## src/rtl/imhotep_pkg.sv

```systemverilog
// Shared types and constants for the Imhotep core memory arbiter.
// Round-robin arbitration is selected by defining IMHOTEP_ARB_RR_EN.
package imhotep_pkg;

  localparam int unsigned XLEN         = 32;
  localparam int unsigned MEM_BE_WIDTH = XLEN / 8;

  typedef enum logic [1:0] {
    ARB_IDLE = 2'd0,
    ARB_REQ  = 2'd1,
    ARB_WAIT = 2'd2
  } arb_state_e;

  typedef enum logic {
    ARB_SRC_IF  = 1'b0,
    ARB_SRC_LSU = 1'b1
  } arb_src_e;

  function automatic arb_src_e arb_other(input arb_src_e src);
    arb_src_e res;
    if (src == ARB_SRC_IF) begin
      res = ARB_SRC_LSU;
    end else begin
      res = ARB_SRC_IF;
    end
    return res;
  endfunction

endpackage

```

## src/rtl/imhotep_arb_chk.sv

```systemverilog
// Protocol checker for the memory arbiter handshakes.
module imhotep_arb_chk (
  input logic clk_i,
  input logic rst_ni,
  input logic mem_req_i,
  input logic mem_gnt_i,
  input logic mem_rvalid_i,
  input logic if_gnt_i,
  input logic lsu_gnt_i,
  input logic if_rvalid_i,
  input logic lsu_rvalid_i
);

  // Memory must respond at least one cycle after accepting the request.
  a_no_rvalid_with_gnt: assert property (@(posedge clk_i) disable iff (!rst_ni)
    !(mem_req_i && mem_gnt_i && mem_rvalid_i));

  a_single_gnt: assert property (@(posedge clk_i) disable iff (!rst_ni)
    !(if_gnt_i && lsu_gnt_i));

  a_single_rvalid: assert property (@(posedge clk_i) disable iff (!rst_ni)
    !(if_rvalid_i && lsu_rvalid_i));

endmodule

```

## src/rtl/imhotep_arb_pick.sv

```systemverilog
// Combinational winner select between fetch and LSU requests.
// IMHOTEP_ARB_RR_EN switches contention from fixed LSU priority to round-robin.
module imhotep_arb_pick
  import imhotep_pkg::*;
(
  input  logic     if_req_i,
  input  logic     lsu_req_i,
  input  arb_src_e last_grant_i,
  output arb_src_e winner_o,
  output logic     valid_o
);

`ifdef IMHOTEP_ARB_RR_EN
  arb_src_e contend_winner_s;
  assign contend_winner_s = arb_other(last_grant_i);
`else
  arb_src_e contend_winner_s;
  logic     unused_last_grant_s;
  assign contend_winner_s    = ARB_SRC_LSU;
  assign unused_last_grant_s = last_grant_i;
`endif

  // Winner selection; only the contended case depends on the policy.
  always_comb begin
    valid_o  = if_req_i | lsu_req_i;
    winner_o = ARB_SRC_IF;
    case ({lsu_req_i, if_req_i})
      2'b01:   winner_o = ARB_SRC_IF;
      2'b10:   winner_o = ARB_SRC_LSU;
      2'b11:   winner_o = contend_winner_s;
      default: winner_o = ARB_SRC_IF;
    endcase
  end

endmodule

```

## src/rtl/imhotep_mem_arbiter.sv

```systemverilog
// Shares one memory port between instruction fetch and the LSU, one transaction in flight.
// Define IMHOTEP_ARB_RR_EN for round-robin arbitration instead of fixed LSU priority.
module imhotep_mem_arbiter #(
  parameter int unsigned XLEN     = imhotep_pkg::XLEN,
  parameter int unsigned BE_WIDTH = XLEN / 8
) (
  input  logic                clk_i,
  input  logic                rst_ni,
  input  logic                if_req_i,
  input  logic [XLEN-1:0]     if_addr_i,
  output logic                if_gnt_o,
  output logic                if_rvalid_o,
  output logic [XLEN-1:0]     if_rdata_o,
  input  logic                lsu_req_i,
  input  logic                lsu_we_i,
  input  logic [BE_WIDTH-1:0] lsu_be_i,
  input  logic [XLEN-1:0]     lsu_addr_i,
  input  logic [XLEN-1:0]     lsu_wdata_i,
  output logic                lsu_gnt_o,
  output logic                lsu_rvalid_o,
  output logic [XLEN-1:0]     lsu_rdata_o,
  output logic                mem_req_o,
  output logic                mem_we_o,
  output logic [BE_WIDTH-1:0] mem_be_o,
  output logic [XLEN-1:0]     mem_addr_o,
  output logic [XLEN-1:0]     mem_wdata_o,
  input  logic                mem_gnt_i,
  input  logic                mem_rvalid_i,
  input  logic [XLEN-1:0]     mem_rdata_i,
  output logic                busy_o
);
  import imhotep_pkg::*;

  arb_state_e          state_q, state_d;
  arb_src_e            owner_q, owner_d;
  logic                cmd_we_q, cmd_we_d;
  logic [BE_WIDTH-1:0] cmd_be_q, cmd_be_d;
  logic [XLEN-1:0]     cmd_addr_q, cmd_addr_d;
  logic [XLEN-1:0]     cmd_wdata_q, cmd_wdata_d;

  arb_src_e last_grant_s;
  arb_src_e pick_winner_s;
  logic     pick_valid_s;
  logic     load_s;
  logic     gnt_s;
  logic     rsp_s;

  imhotep_arb_pick u_pick (
    .if_req_i     (if_req_i),
    .lsu_req_i    (lsu_req_i),
    .last_grant_i (last_grant_s),
    .winner_o     (pick_winner_s),
    .valid_o      (pick_valid_s)
  );

  assign gnt_s = (state_q == ARB_REQ) & mem_gnt_i;
  assign rsp_s = (state_q == ARB_WAIT) & mem_rvalid_i;

`ifdef IMHOTEP_ARB_RR_EN
  arb_src_e last_grant_q, last_grant_d;

  // Remember who was granted last so contention alternates.
  always_comb begin
    if (gnt_s) begin
      last_grant_d = owner_q;
    end else begin
      last_grant_d = last_grant_q;
    end
  end

  // Last-grant register.
  always_ff @(posedge clk_i or negedge rst_ni) begin
    if (!rst_ni) begin
      last_grant_q <= ARB_SRC_IF;
    end else begin
      last_grant_q <= last_grant_d;
    end
  end

  assign last_grant_s = last_grant_q;
`else
  assign last_grant_s = ARB_SRC_IF;
`endif

  // Next state; arbitration happens in IDLE or on the response cycle in WAIT.
  always_comb begin
    state_d = state_q;
    load_s  = 1'b0;
    case (state_q)
      ARB_IDLE: begin
        if (pick_valid_s) begin
          state_d = ARB_REQ;
          load_s  = 1'b1;
        end else begin
          state_d = ARB_IDLE;
        end
      end
      ARB_REQ: begin
        if (mem_gnt_i) begin
          state_d = ARB_WAIT;
        end else begin
          state_d = ARB_REQ;
        end
      end
      ARB_WAIT: begin
        if (mem_rvalid_i && pick_valid_s) begin
          state_d = ARB_REQ;
          load_s  = 1'b1;
        end else if (mem_rvalid_i) begin
          state_d = ARB_IDLE;
        end else begin
          state_d = ARB_WAIT;
        end
      end
      default: begin
        state_d = ARB_IDLE;
      end
    endcase
  end

  // Command capture for the winner; fetches are always full-word reads.
  always_comb begin
    owner_d     = owner_q;
    cmd_we_d    = cmd_we_q;
    cmd_be_d    = cmd_be_q;
    cmd_addr_d  = cmd_addr_q;
    cmd_wdata_d = cmd_wdata_q;
    if (load_s) begin
      owner_d = pick_winner_s;
      if (pick_winner_s == ARB_SRC_LSU) begin
        cmd_we_d    = lsu_we_i;
        cmd_be_d    = lsu_be_i;
        cmd_addr_d  = lsu_addr_i;
        cmd_wdata_d = lsu_wdata_i;
      end else begin
        cmd_we_d    = 1'b0;
        cmd_be_d    = {BE_WIDTH{1'b1}};
        cmd_addr_d  = if_addr_i;
        cmd_wdata_d = {XLEN{1'b0}};
      end
    end else begin
      owner_d = owner_q;
    end
  end

  // State, owner and command registers.
  always_ff @(posedge clk_i or negedge rst_ni) begin
    if (!rst_ni) begin
      state_q     <= ARB_IDLE;
      owner_q     <= ARB_SRC_IF;
      cmd_we_q    <= 1'b0;
      cmd_be_q    <= {BE_WIDTH{1'b0}};
      cmd_addr_q  <= {XLEN{1'b0}};
      cmd_wdata_q <= {XLEN{1'b0}};
    end else begin
      state_q     <= state_d;
      owner_q     <= owner_d;
      cmd_we_q    <= cmd_we_d;
      cmd_be_q    <= cmd_be_d;
      cmd_addr_q  <= cmd_addr_d;
      cmd_wdata_q <= cmd_wdata_d;
    end
  end

  assign mem_req_o   = (state_q == ARB_REQ);
  assign mem_we_o    = cmd_we_q;
  assign mem_be_o    = cmd_be_q;
  assign mem_addr_o  = cmd_addr_q;
  assign mem_wdata_o = cmd_wdata_q;
  assign busy_o      = (state_q != ARB_IDLE);

  // Grant and response go only to the registered owner.
  assign if_gnt_o     = gnt_s & (owner_q == ARB_SRC_IF);
  assign lsu_gnt_o    = gnt_s & (owner_q == ARB_SRC_LSU);
  assign if_rvalid_o  = rsp_s & (owner_q == ARB_SRC_IF);
  assign lsu_rvalid_o = rsp_s & (owner_q == ARB_SRC_LSU);
  assign if_rdata_o   = mem_rdata_i;
  assign lsu_rdata_o  = mem_rdata_i;

  imhotep_arb_chk u_chk (
    .clk_i        (clk_i),
    .rst_ni       (rst_ni),
    .mem_req_i    (mem_req_o),
    .mem_gnt_i    (mem_gnt_i),
    .mem_rvalid_i (mem_rvalid_i),
    .if_gnt_i     (if_gnt_o),
    .lsu_gnt_i    (lsu_gnt_o),
    .if_rvalid_i  (if_rvalid_o),
    .lsu_rvalid_i (lsu_rvalid_o)
  );

endmodule

```

## config.mk

```make
export PLATFORM = asap7
export DESIGN_NAME = imhotep_mem_arbiter
export DESIGN_NICKNAME = d
export VERILOG_FILES = /design/src/rtl/imhotep_pkg.sv /design/src/rtl/imhotep_arb_chk.sv /design/src/rtl/imhotep_arb_pick.sv /design/src/rtl/imhotep_mem_arbiter.sv
export SDC_FILE = /design/constraint.sdc
export NUM_CORES = 1
export LEC_CHECK = 0
export BUFFER_PORTS_ARGS = -buffer_cell BUFx4_ASAP7_75t_R
export CAP_MARGIN = 20
export CORE_ASPECT_RATIO = 0.7
export CORE_UTILIZATION = 34
export CORNER = TC
export CTS_CLUSTER_DIAMETER = 25
export DETAILED_ROUTE_END_ITERATION = 8
export PLACE_DENSITY = 0.66
export SKIP_CTS_REPAIR_TIMING = 1
export SYNTH_ARGS = -nofsm -noshare
export SYNTH_HDL_FRONTEND = slang
export SYNTH_SLANG_ARGS = --single-unit
export TNS_END_PERCENT = 5
```

## constraint.sdc

```tcl
# times in ps, capacitances in fF
create_clock -name clk_i -period 310 [get_ports clk_i]
set_clock_uncertainty 20 [all_clocks]
set_input_delay 31 -clock clk_i [delete_from_list [all_inputs] [get_ports clk_i]]
set_output_delay 31 -clock clk_i [all_outputs]
set_load 5 [all_outputs]
```

# After elaboration in Yosys (flattened, before gate mapping)
# Index checks and enable logic that the tools add are counted.
# word_totals
mem_count,0
romBits,0
inputBits,139
out_inout_bits,139
ramBits,0
wordCells,35
regBits,72
latchBits,0
# classes
order_cmp,0
shifts,0
multipliers,0
div,0
reduce_logical,4
muxes,13
bitwise,8
n_addsub,0
eq_ne,4
# op_table
cell,n
2-to-1 mux 32 bit,2
AND 1 bit,6
== test 2 bit (second input constant),3
2-to-1 mux 2 bit,3
one-hot mux 2 bit (3 select lines),1
2-to-1 mux 1 bit,5
2-to-1 mux 4 bit,1
== test 2 x 1 -> 1 bit (second input constant),1
zero test 2 bit,1
one-hot mux 1 bit (2 select lines),1
nonzero test 2 bit,1
OR reduction 2 bit,1
logical AND 1 bit,1
inverter 1 bit,1
bitwise OR 1 bit,1

# Logic depth before layout (Yosys ltp)
# Gate-level depths: netlist of the first run.
# logic_depth
depth_word,4
mapped_depth,5
mapped_depth_nobuf,3

# Cells and area by module
# Synthesis of the first run repeated with hierarchy kept, for this count alone.
# hier_totals
cells_unflattened,461
hier_area_um2,57.722
# by_module_without_submodules
mod,cells_each,seq_area_each_um2,area_per_inst_um2,instances
imhotep_mem_arbiter,459,27.294,57.474,1
imhotep_arb_pick,2,0.000,0.248,1

# Least setup slack after synthesis of the first run
# Ideal clock, no wire load.
# synth_timing
kind,register -> register
startpoint,reg state_q[1]
endpoint,reg cmd_addr_q[1] (netlist: mem_addr_o[1])
t_required_ps,264.2
t_arrival_ps,191.8
setup_slack_ps,72.4
setup_time_ps,25.8
path_buffers,1
stages_incl_launch_ff,5
synth_period_minus_slack_ps,237.6
path_cell_list,DFFASRHQNx1 OA221x2 BUFx2 OA211x2 AOI21x1
# synth_via
elab_chain_len,2
word_cells_on_any_way,3
cone_classes,eq/ne: 1; mux: 1; reduce/logical: 1
# synth_rtl
element,line,rtl
start: declaration,imhotep_mem_arbiter.sv:34,"arb_state_e state_q, state_d;"
start signal: assignment,imhotep_mem_arbiter.sv:156,state_q <= state_d;
== test 2 bit / zero test 2 bit (equally long branches),imhotep_mem_arbiter.sv:89,case (state_q)
one-hot mux 1 bit (2 select lines) *,imhotep_mem_arbiter.sv:89,
end signal: assignment,imhotep_mem_arbiter.sv:153,cmd_addr_q <= {XLEN{1'b0}};
end signal: assignment,imhotep_mem_arbiter.sv:160,cmd_addr_q <= cmd_addr_d;
end: declaration,imhotep_mem_arbiter.sv:38,"logic [XLEN-1:0] cmd_addr_q, cmd_addr_d;"
# Every way passes the cells marked *; elsewhere a longest branch is shown, timed or not.
# A chain may end at the register's enable or synchronous reset.

# Worst setup path after layout of the first run
# layout_timing
startpoint,reg state_q[0]
endpoint,out if_gnt_o
# layout_via
elab_chain_len,3
# layout_rtl
element,line,rtl
== test 2 x 1 -> 1 bit,imhotep_mem_arbiter.sv:56,assign gnt_s = (state_q == ARB_REQ) & mem_gnt_i;
AND 1 bit,imhotep_mem_arbiter.sv:56,
AND 1 bit,imhotep_mem_arbiter.sv:173,assign if_gnt_o = gnt_s & (owner_q == ARB_SRC_IF);
end: declaration,imhotep_mem_arbiter.sv:11,"output logic if_gnt_o,"
# Every way passes these cells.

==> results.json, run 1 <==
{
  "synth_cells": 418,
  "multi_input_area_um2": 16.2,
  "ioPinCount": 278,
  "hold_ws_ps": -9.18,
  "vdd_drop_max_v": 0.00841,
  "setup_slack_ps": 18.3,
  "syn_area_per_cell_um2": 0.131,
  "via_per_inst": 6.00,
  "violations": "hold timing",
  "synth-seq-cells": 72,
  "drive_above_1_share": 0.510,
  "drv_slew": 0,
  "grtUsageTotal": 0.0730,
  "crit_type": "reg -> out",
  "dieArea_um2": 217,
  "gp_congestion": 0.541,
  "post-place-ws_ps": 35.4,
  "syn2layout_area_growth_pct": 55.0,
  "seq_area_um2": 27.3,
  "hold_viol_final": 25,
  "crit_arrival_ps": 241,
  "min_period_ps": 292,
  "ys_types": 18,
  "grt_max_degree": 82,
  "wl_per_cell_um": 1.76,
  "fp-row-count": 39,
  "final_cell_mix": "BUFx4, BUFx2, INVx1, DFFASRHQNx1, TIEHIx1",
  "core_um2": 159,
  "clk_path_buf_depth": 2,
  "yosysWarnings": 1,
  "ant_nets": 0,
  "critPathMaxFanout": 5,
  "leakage_nw": 63.6,
  "grt-ovfl-total": 0,
  "nNetsFinal": 875,
  "die_h_um": 12.6,
  "syn_area_um2": 54.8,
  "synth_top_area_cell": "DFFASRHQNx1",
  "die_w_um": 17.2,
  "end_kind": "primary output",
  "diodes": 0,
  "worst_slew_pin_slew_ps": 175,
  "yosys-top-cells-area": "DFFASRHQNx1, BUFx2, INVx1, AO32x1, AOI21x1",
  "clk_latency_ps": 63,
  "dr.pass1.iters": 3,
  "grt_pass1_wl_um": 2040,
  "power.total_mw": 1.75,
  "cts_tree": "built",
  "finalWirelength_um": 1450,
  "htreeDepth": 3,
  "num-fill-cells": 767,
  "drc": 0,
  "drv_cap": 0,
  "dp_hpwl_um": 973,
  "clock-sinks": 72,
  "powerDensity_nw_per_um2": 20600,
  "rsz0062_at_grt": "false",
  "slew_headroom": 0.453,
  "status": "complete, but fails checks",
  "start_kind": "flop",
  "io_buffers": 181,
  "required_ps": 259,
  "cts_buffers": 9,
  "ys_seq_area_frac": 0.498,
  "grt_pass1_vias": 4190,
  "final_common_cell": "BUFx4",
  "fin_tns_setup_ps": 0,
  "vias": 4914,
  "post-route-period-util": 0.941,
  "max_freq_mhz": 3430,
  "drt-initial-drc-count": 80,
  "synth_top_area_frac": 0.498,
  "setup_viol": 0,
  "cts-root-buf": "BUFx4",
  "start_util": 0.344,
  "path_clk_slew_ps": 24,
  "hold_path.class": "in -> reg"
}
routing by layer:
metal	vias to the layer above	part of all wire	wire length, um	track usage
M7	-	0	0	0
M5	54	0.073	105	0.0309
M4	137	0.12	172	0.0488
M2	2502	0.33	472	0.149
M1	1840	-	-	-
M3	381	0.47	680	0.130
M6	0	0.0097	14	0.00793
synthesized netlist by cell type:
cell type,n
AND4x1,2
AND3x1,3
DFFASRHQNx1,72
BUFx3,3
NOR2x1,1
AO32x1,33
INVx1,109
OA211x2,32
OA21x2,1
AND2x2,1
AOI22x1,4
NAND2x1,33
OAI21x1,1
AOI21x1,32
BUFx2,86
OA221x2,1
TIEHIx1,1
AO21x1,3
final cells by class:
| cell class | instances | share of cell area |
|---|---|---|
| clock buffer | 12 | 0.0180 |
| clock inverter | 4 | 0.00464 |
| inverter | 109 | 0.0563 |
| multi-input combinational | 147 | 0.191 |
| sequential | 72 | 0.321 |
| tap | 78 | 0.0268 |
| tie | 72 | 0.0371 |
| timing repair buffer | 325 | 0.345 |
power by group:
part           total, mW  internal (mW)  switching (mW)
logic              0.989          0.445           0.544
clock network      0.205          0.100           0.105
registers          0.554          0.474          0.0799
registers in the layout, indices dropped and copies added (netlist names):
name         cells
mem_addr_o      32
mem_wdata_o     32
mem_be_o         4
state_q          2
mem_we_o         1
owner_q          1
kinds of logic (layout without fill, tap and decap cells):
kind of cell / count (synthesis) / in the layout / synth area share
flops: 72 / 72 / 0.498
simple gates: 40 / 40 / 0.0644
other cells: 1 / 72 / 0.000799
buf+inv: 198 / 450 / 0.206
compound gates: 107 / 107 / 0.230
stage by stage:
stage                      util  area (um^2)  cells
after floorplan               -         57.9    489
after global placement    0.457         72.8    664
after detailed placement  0.457         72.8    664
after CTS                 0.469         74.7    680
after global routing      0.533         84.9    819
final                     0.533         84.9    819
worst paths after layout:
| path | start | to | slack [ps] | cells past startpoint |
|---|---|---|---|---|
| max | state_q[0] | if_gnt_o | 18 | 4 |
| min | if_addr_i[31] | mem_addr_o[31] | -9 | 4 |
| max reg2reg | state_q[1] | mem_addr_o[24] | 19 | 4 |
| min reg2reg | mem_addr_o[27] | mem_addr_o[27] | 37 | 1 |
| max in group asynchronous | rst_ni | mem_addr_o[5] | 178 | 4 |
| min in group asynchronous | rst_ni | mem_wdata_o[8] | 2 | 3 |
critical path, stage by stage, from the launching register on:
cell,delay [ps]
DFFASRHQNx1,68
BUFx3,31
NOR2x2,16
AND3x1,29
BUFx4,31
(Power assumes the default switching activity.)
==> run 2, diff against run 1 <==
--- a/config.mk
+++ b/config.mk
@@ -7,12 +7,14 @@
 export LEC_CHECK = 0
 export BUFFER_PORTS_ARGS = -buffer_cell BUFx4_ASAP7_75t_R
 export CAP_MARGIN = 20
+export CELL_PAD_IN_SITES_DETAIL_PLACEMENT = 0
+export CELL_PAD_IN_SITES_GLOBAL_PLACEMENT = 1
 export CORE_ASPECT_RATIO = 0.7
 export CORE_UTILIZATION = 34
 export CORNER = TC
 export CTS_CLUSTER_DIAMETER = 25
 export DETAILED_ROUTE_END_ITERATION = 8
-export PLACE_DENSITY = 0.66
+export PLACE_DENSITY = 0.86
 export SKIP_CTS_REPAIR_TIMING = 1
 export SYNTH_ARGS = -nofsm -noshare
 export SYNTH_HDL_FRONTEND = slang
==> constraint.sdc (replaced) <==
# times in ps, capacitances in fF
create_clock -name clk_i -period 370 [get_ports clk_i]
set_clock_uncertainty 20 [all_clocks]
set_input_delay 37 -clock clk_i [delete_from_list [all_inputs] [get_ports clk_i]]
set_output_delay 37 -clock clk_i [all_outputs]
set_load 5 [all_outputs]
==> run 2 against run 1 <==
Effect of this change:
- via count down 1.2%
- critical path depth stayed put
- worst hold slack better by 1.7 ps
- register-to-register slack gained 52 ps
- largest power group unchanged
- cell area down 0.70%
- non-clock buffer count shrank 3
- the run still ends with hold timing unresolved
- count of clock-buffer cells in the layout shrank 1
- flip-flop and latch count unchanged
- global-route usage grew 0.059 points
- die area stayed put
- core utilization shrank 0.38 points
==> results.json, run 2 (same netlist as run 1, synthesis figures left out) <==
{
  "start_util": 0.344,
  "reg2regPathDepth": 4,
  "grt_pass1_wl_um": 2090,
  "num-fill-cells": 790,
  "drc": 0,
  "post-place-ws_ps": 83.0,
  "cp.depth": 4,
  "path_cells": "INVx1 > NOR2x1 > AND3x1 > BUFx4",
  "vdd_drop_max_v": 0.00605,
  "cts-root-buf": "BUFx4",
  "crit_slowest_cell": "DFFASRHQNx1",
  "clock-sinks": 72,
  "crit_type": "reg -> out",
  "dp_hpwl_um": 991,
  "min_period_ps": 314,
  "grt_max_degree": 78,
  "crit_buf_inv": 2,
  "crit_start": "state_q[1]",
  "vias": 4853,
  "wirelength_m2_um": 508,
  "leakage_nw": 63.2,
  "path_clk_slew_ps": 26,
  "setup_viol": 0,
  "die_h_um": 12.6,
  "wl_m3_um": 622,
  "hold_ws_ps": -7.50,
  "htreeDepth": 3,
  "via_per_inst": 5.95,
  "hold_path.class": "in -> async",
  "grt-ovfl-total": 0,
  "reg2reg_from": "state_q[0]",
  "max_freq_mhz": 3180,
  "rr_endpoint": "mem_addr_o[4]",
  "ioPinCount": 278,
  "drt-initial-drc-count": 145,
  "seq_area_um2": 27.3,
  "diodes": 0,
  "powerDensity_nw_per_um2": 17000,
  "final_common_cell": "BUFx4",
  "violations": "hold timing",
  "placed_area_um2": 72.6,
  "grtUsageTotal": 0.0735,
  "end_kind": "primary output",
  "critPathMaxFanout": 5,
  "cts_buffers": 9,
  "wl_m4_um": 159,
  "core_um2": 159,
  "setup_slack_ps": 56.0,
  "grt_pass1_vias": 4199,
  "crit_arrival_ps": 257,
  "post-route-period-util": 0.849,
  "final_area_um2": 84.3,
  "rsz0062_at_grt": "false",
  "final_cell_mix": "BUFx4, BUFx2, INVx1, DFFASRHQNx1, TIEHIx1",
  "finalWirelength_um": 1400,
  "gp_congestion": 0.535,
  "dieArea_um2": 217,
  "hold_viol_final": 5,
  "cts_tree": "built",
  "drv_cap": 0,
  "fp-row-count": 39,
  "nNetsFinal": 872,
  "clk_latency_ps": 62,
  "io_buffers": 181,
  "wl_per_cell_um": 1.72,
  "drv_slew": 0,
  "multi_input_area_um2": 16.1,
  "crit_family": "flip-flops",
  "r2r_slack_ps": 71,
  "status": "complete, but fails checks",
  "required_ps": 313,
  "cp-endpoint": "if_gnt_o",
  "die_w_um": 17.2,
  "dr.pass1.iters": 3,
  "slew_headroom": 0.339,
  "clk_path_buf_depth": 2,
  "final_core_util": 0.530,
  "ant_nets": 0,
  "worst_slew_pin_slew_ps": 211,
  "drive_above_1_share": 0.505,
  "power.total_mw": 1.43,
  "fin_tns_setup_ps": 0,
  "critPathMaxStageDelay_ps": 75,
  "syn2layout_area_growth_pct": 54.0,
  "start_kind": "flop"
}
## run 2: worst min-delay path by stage
| stage | to | slack, ps | startpoint | cells after the start |
|---|---|---|---|---|
| 2_1_floorplan | mem_addr_o[0] | -4 | rst_ni | 0 |
| 3_3_place_gp | mem_be_o[3] | 37 | mem_be_o[3] | 1 |
| 3_5_place_dp | mem_be_o[2] | 37 | mem_be_o[2] | 1 |
| 4_1_cts | mem_be_o[1] | -25 | lsu_be_i[1] | 3 |
| 5_1_grt | mem_addr_o[30] | -4 | lsu_addr_i[30] | 4 |
| 6_report | mem_wdata_o[18] | -8 | rst_ni | 2 |
## run 2: final cells by class
class                           count  share of cell area
Clock buffer                       11              0.0157
Clock inverter                      5             0.00536
Inverter                          109              0.0565
Multi-Input combinational cell    147               0.191
Sequential cell                    72               0.324
Tap cell                           78              0.0270
Tie cell                           72              0.0373
Timing Repair Buffer              322               0.343
## run 2: layer usage
metal,vias to the layer above,part of all wire,GRT usage
M1,1834,-,-
M2,2488,0.36,0.164
M3,335,0.44,0.127
M4,137,0.11,0.0418
M5,57,0.068,0.0279
M6,2,0.013,0.00962
M7,-,0,0
## run 2: report_power, final
group          switching (mW)  leakage (nW)  internal [mW]
Clock                  0.0863          2.23         0.0730
Sequential             0.0693          12.6          0.397
Combinational           0.445          48.3          0.362
Total                   0.600          63.2          0.832
## run 2: metrics by stage
| stage | instances | hold WS (ps) |
|---|---|---|
| 3_5_place_dp | 663 | 37.0 |
| 6_report | 816 | -7.50 |
| 5_1_grt | 816 | -3.84 |
| 4_1_cts | 679 | -24.6 |
| 3_3_place_gp | 663 | 36.9 |
| 2_1_floorplan | 489 | -4.16 |
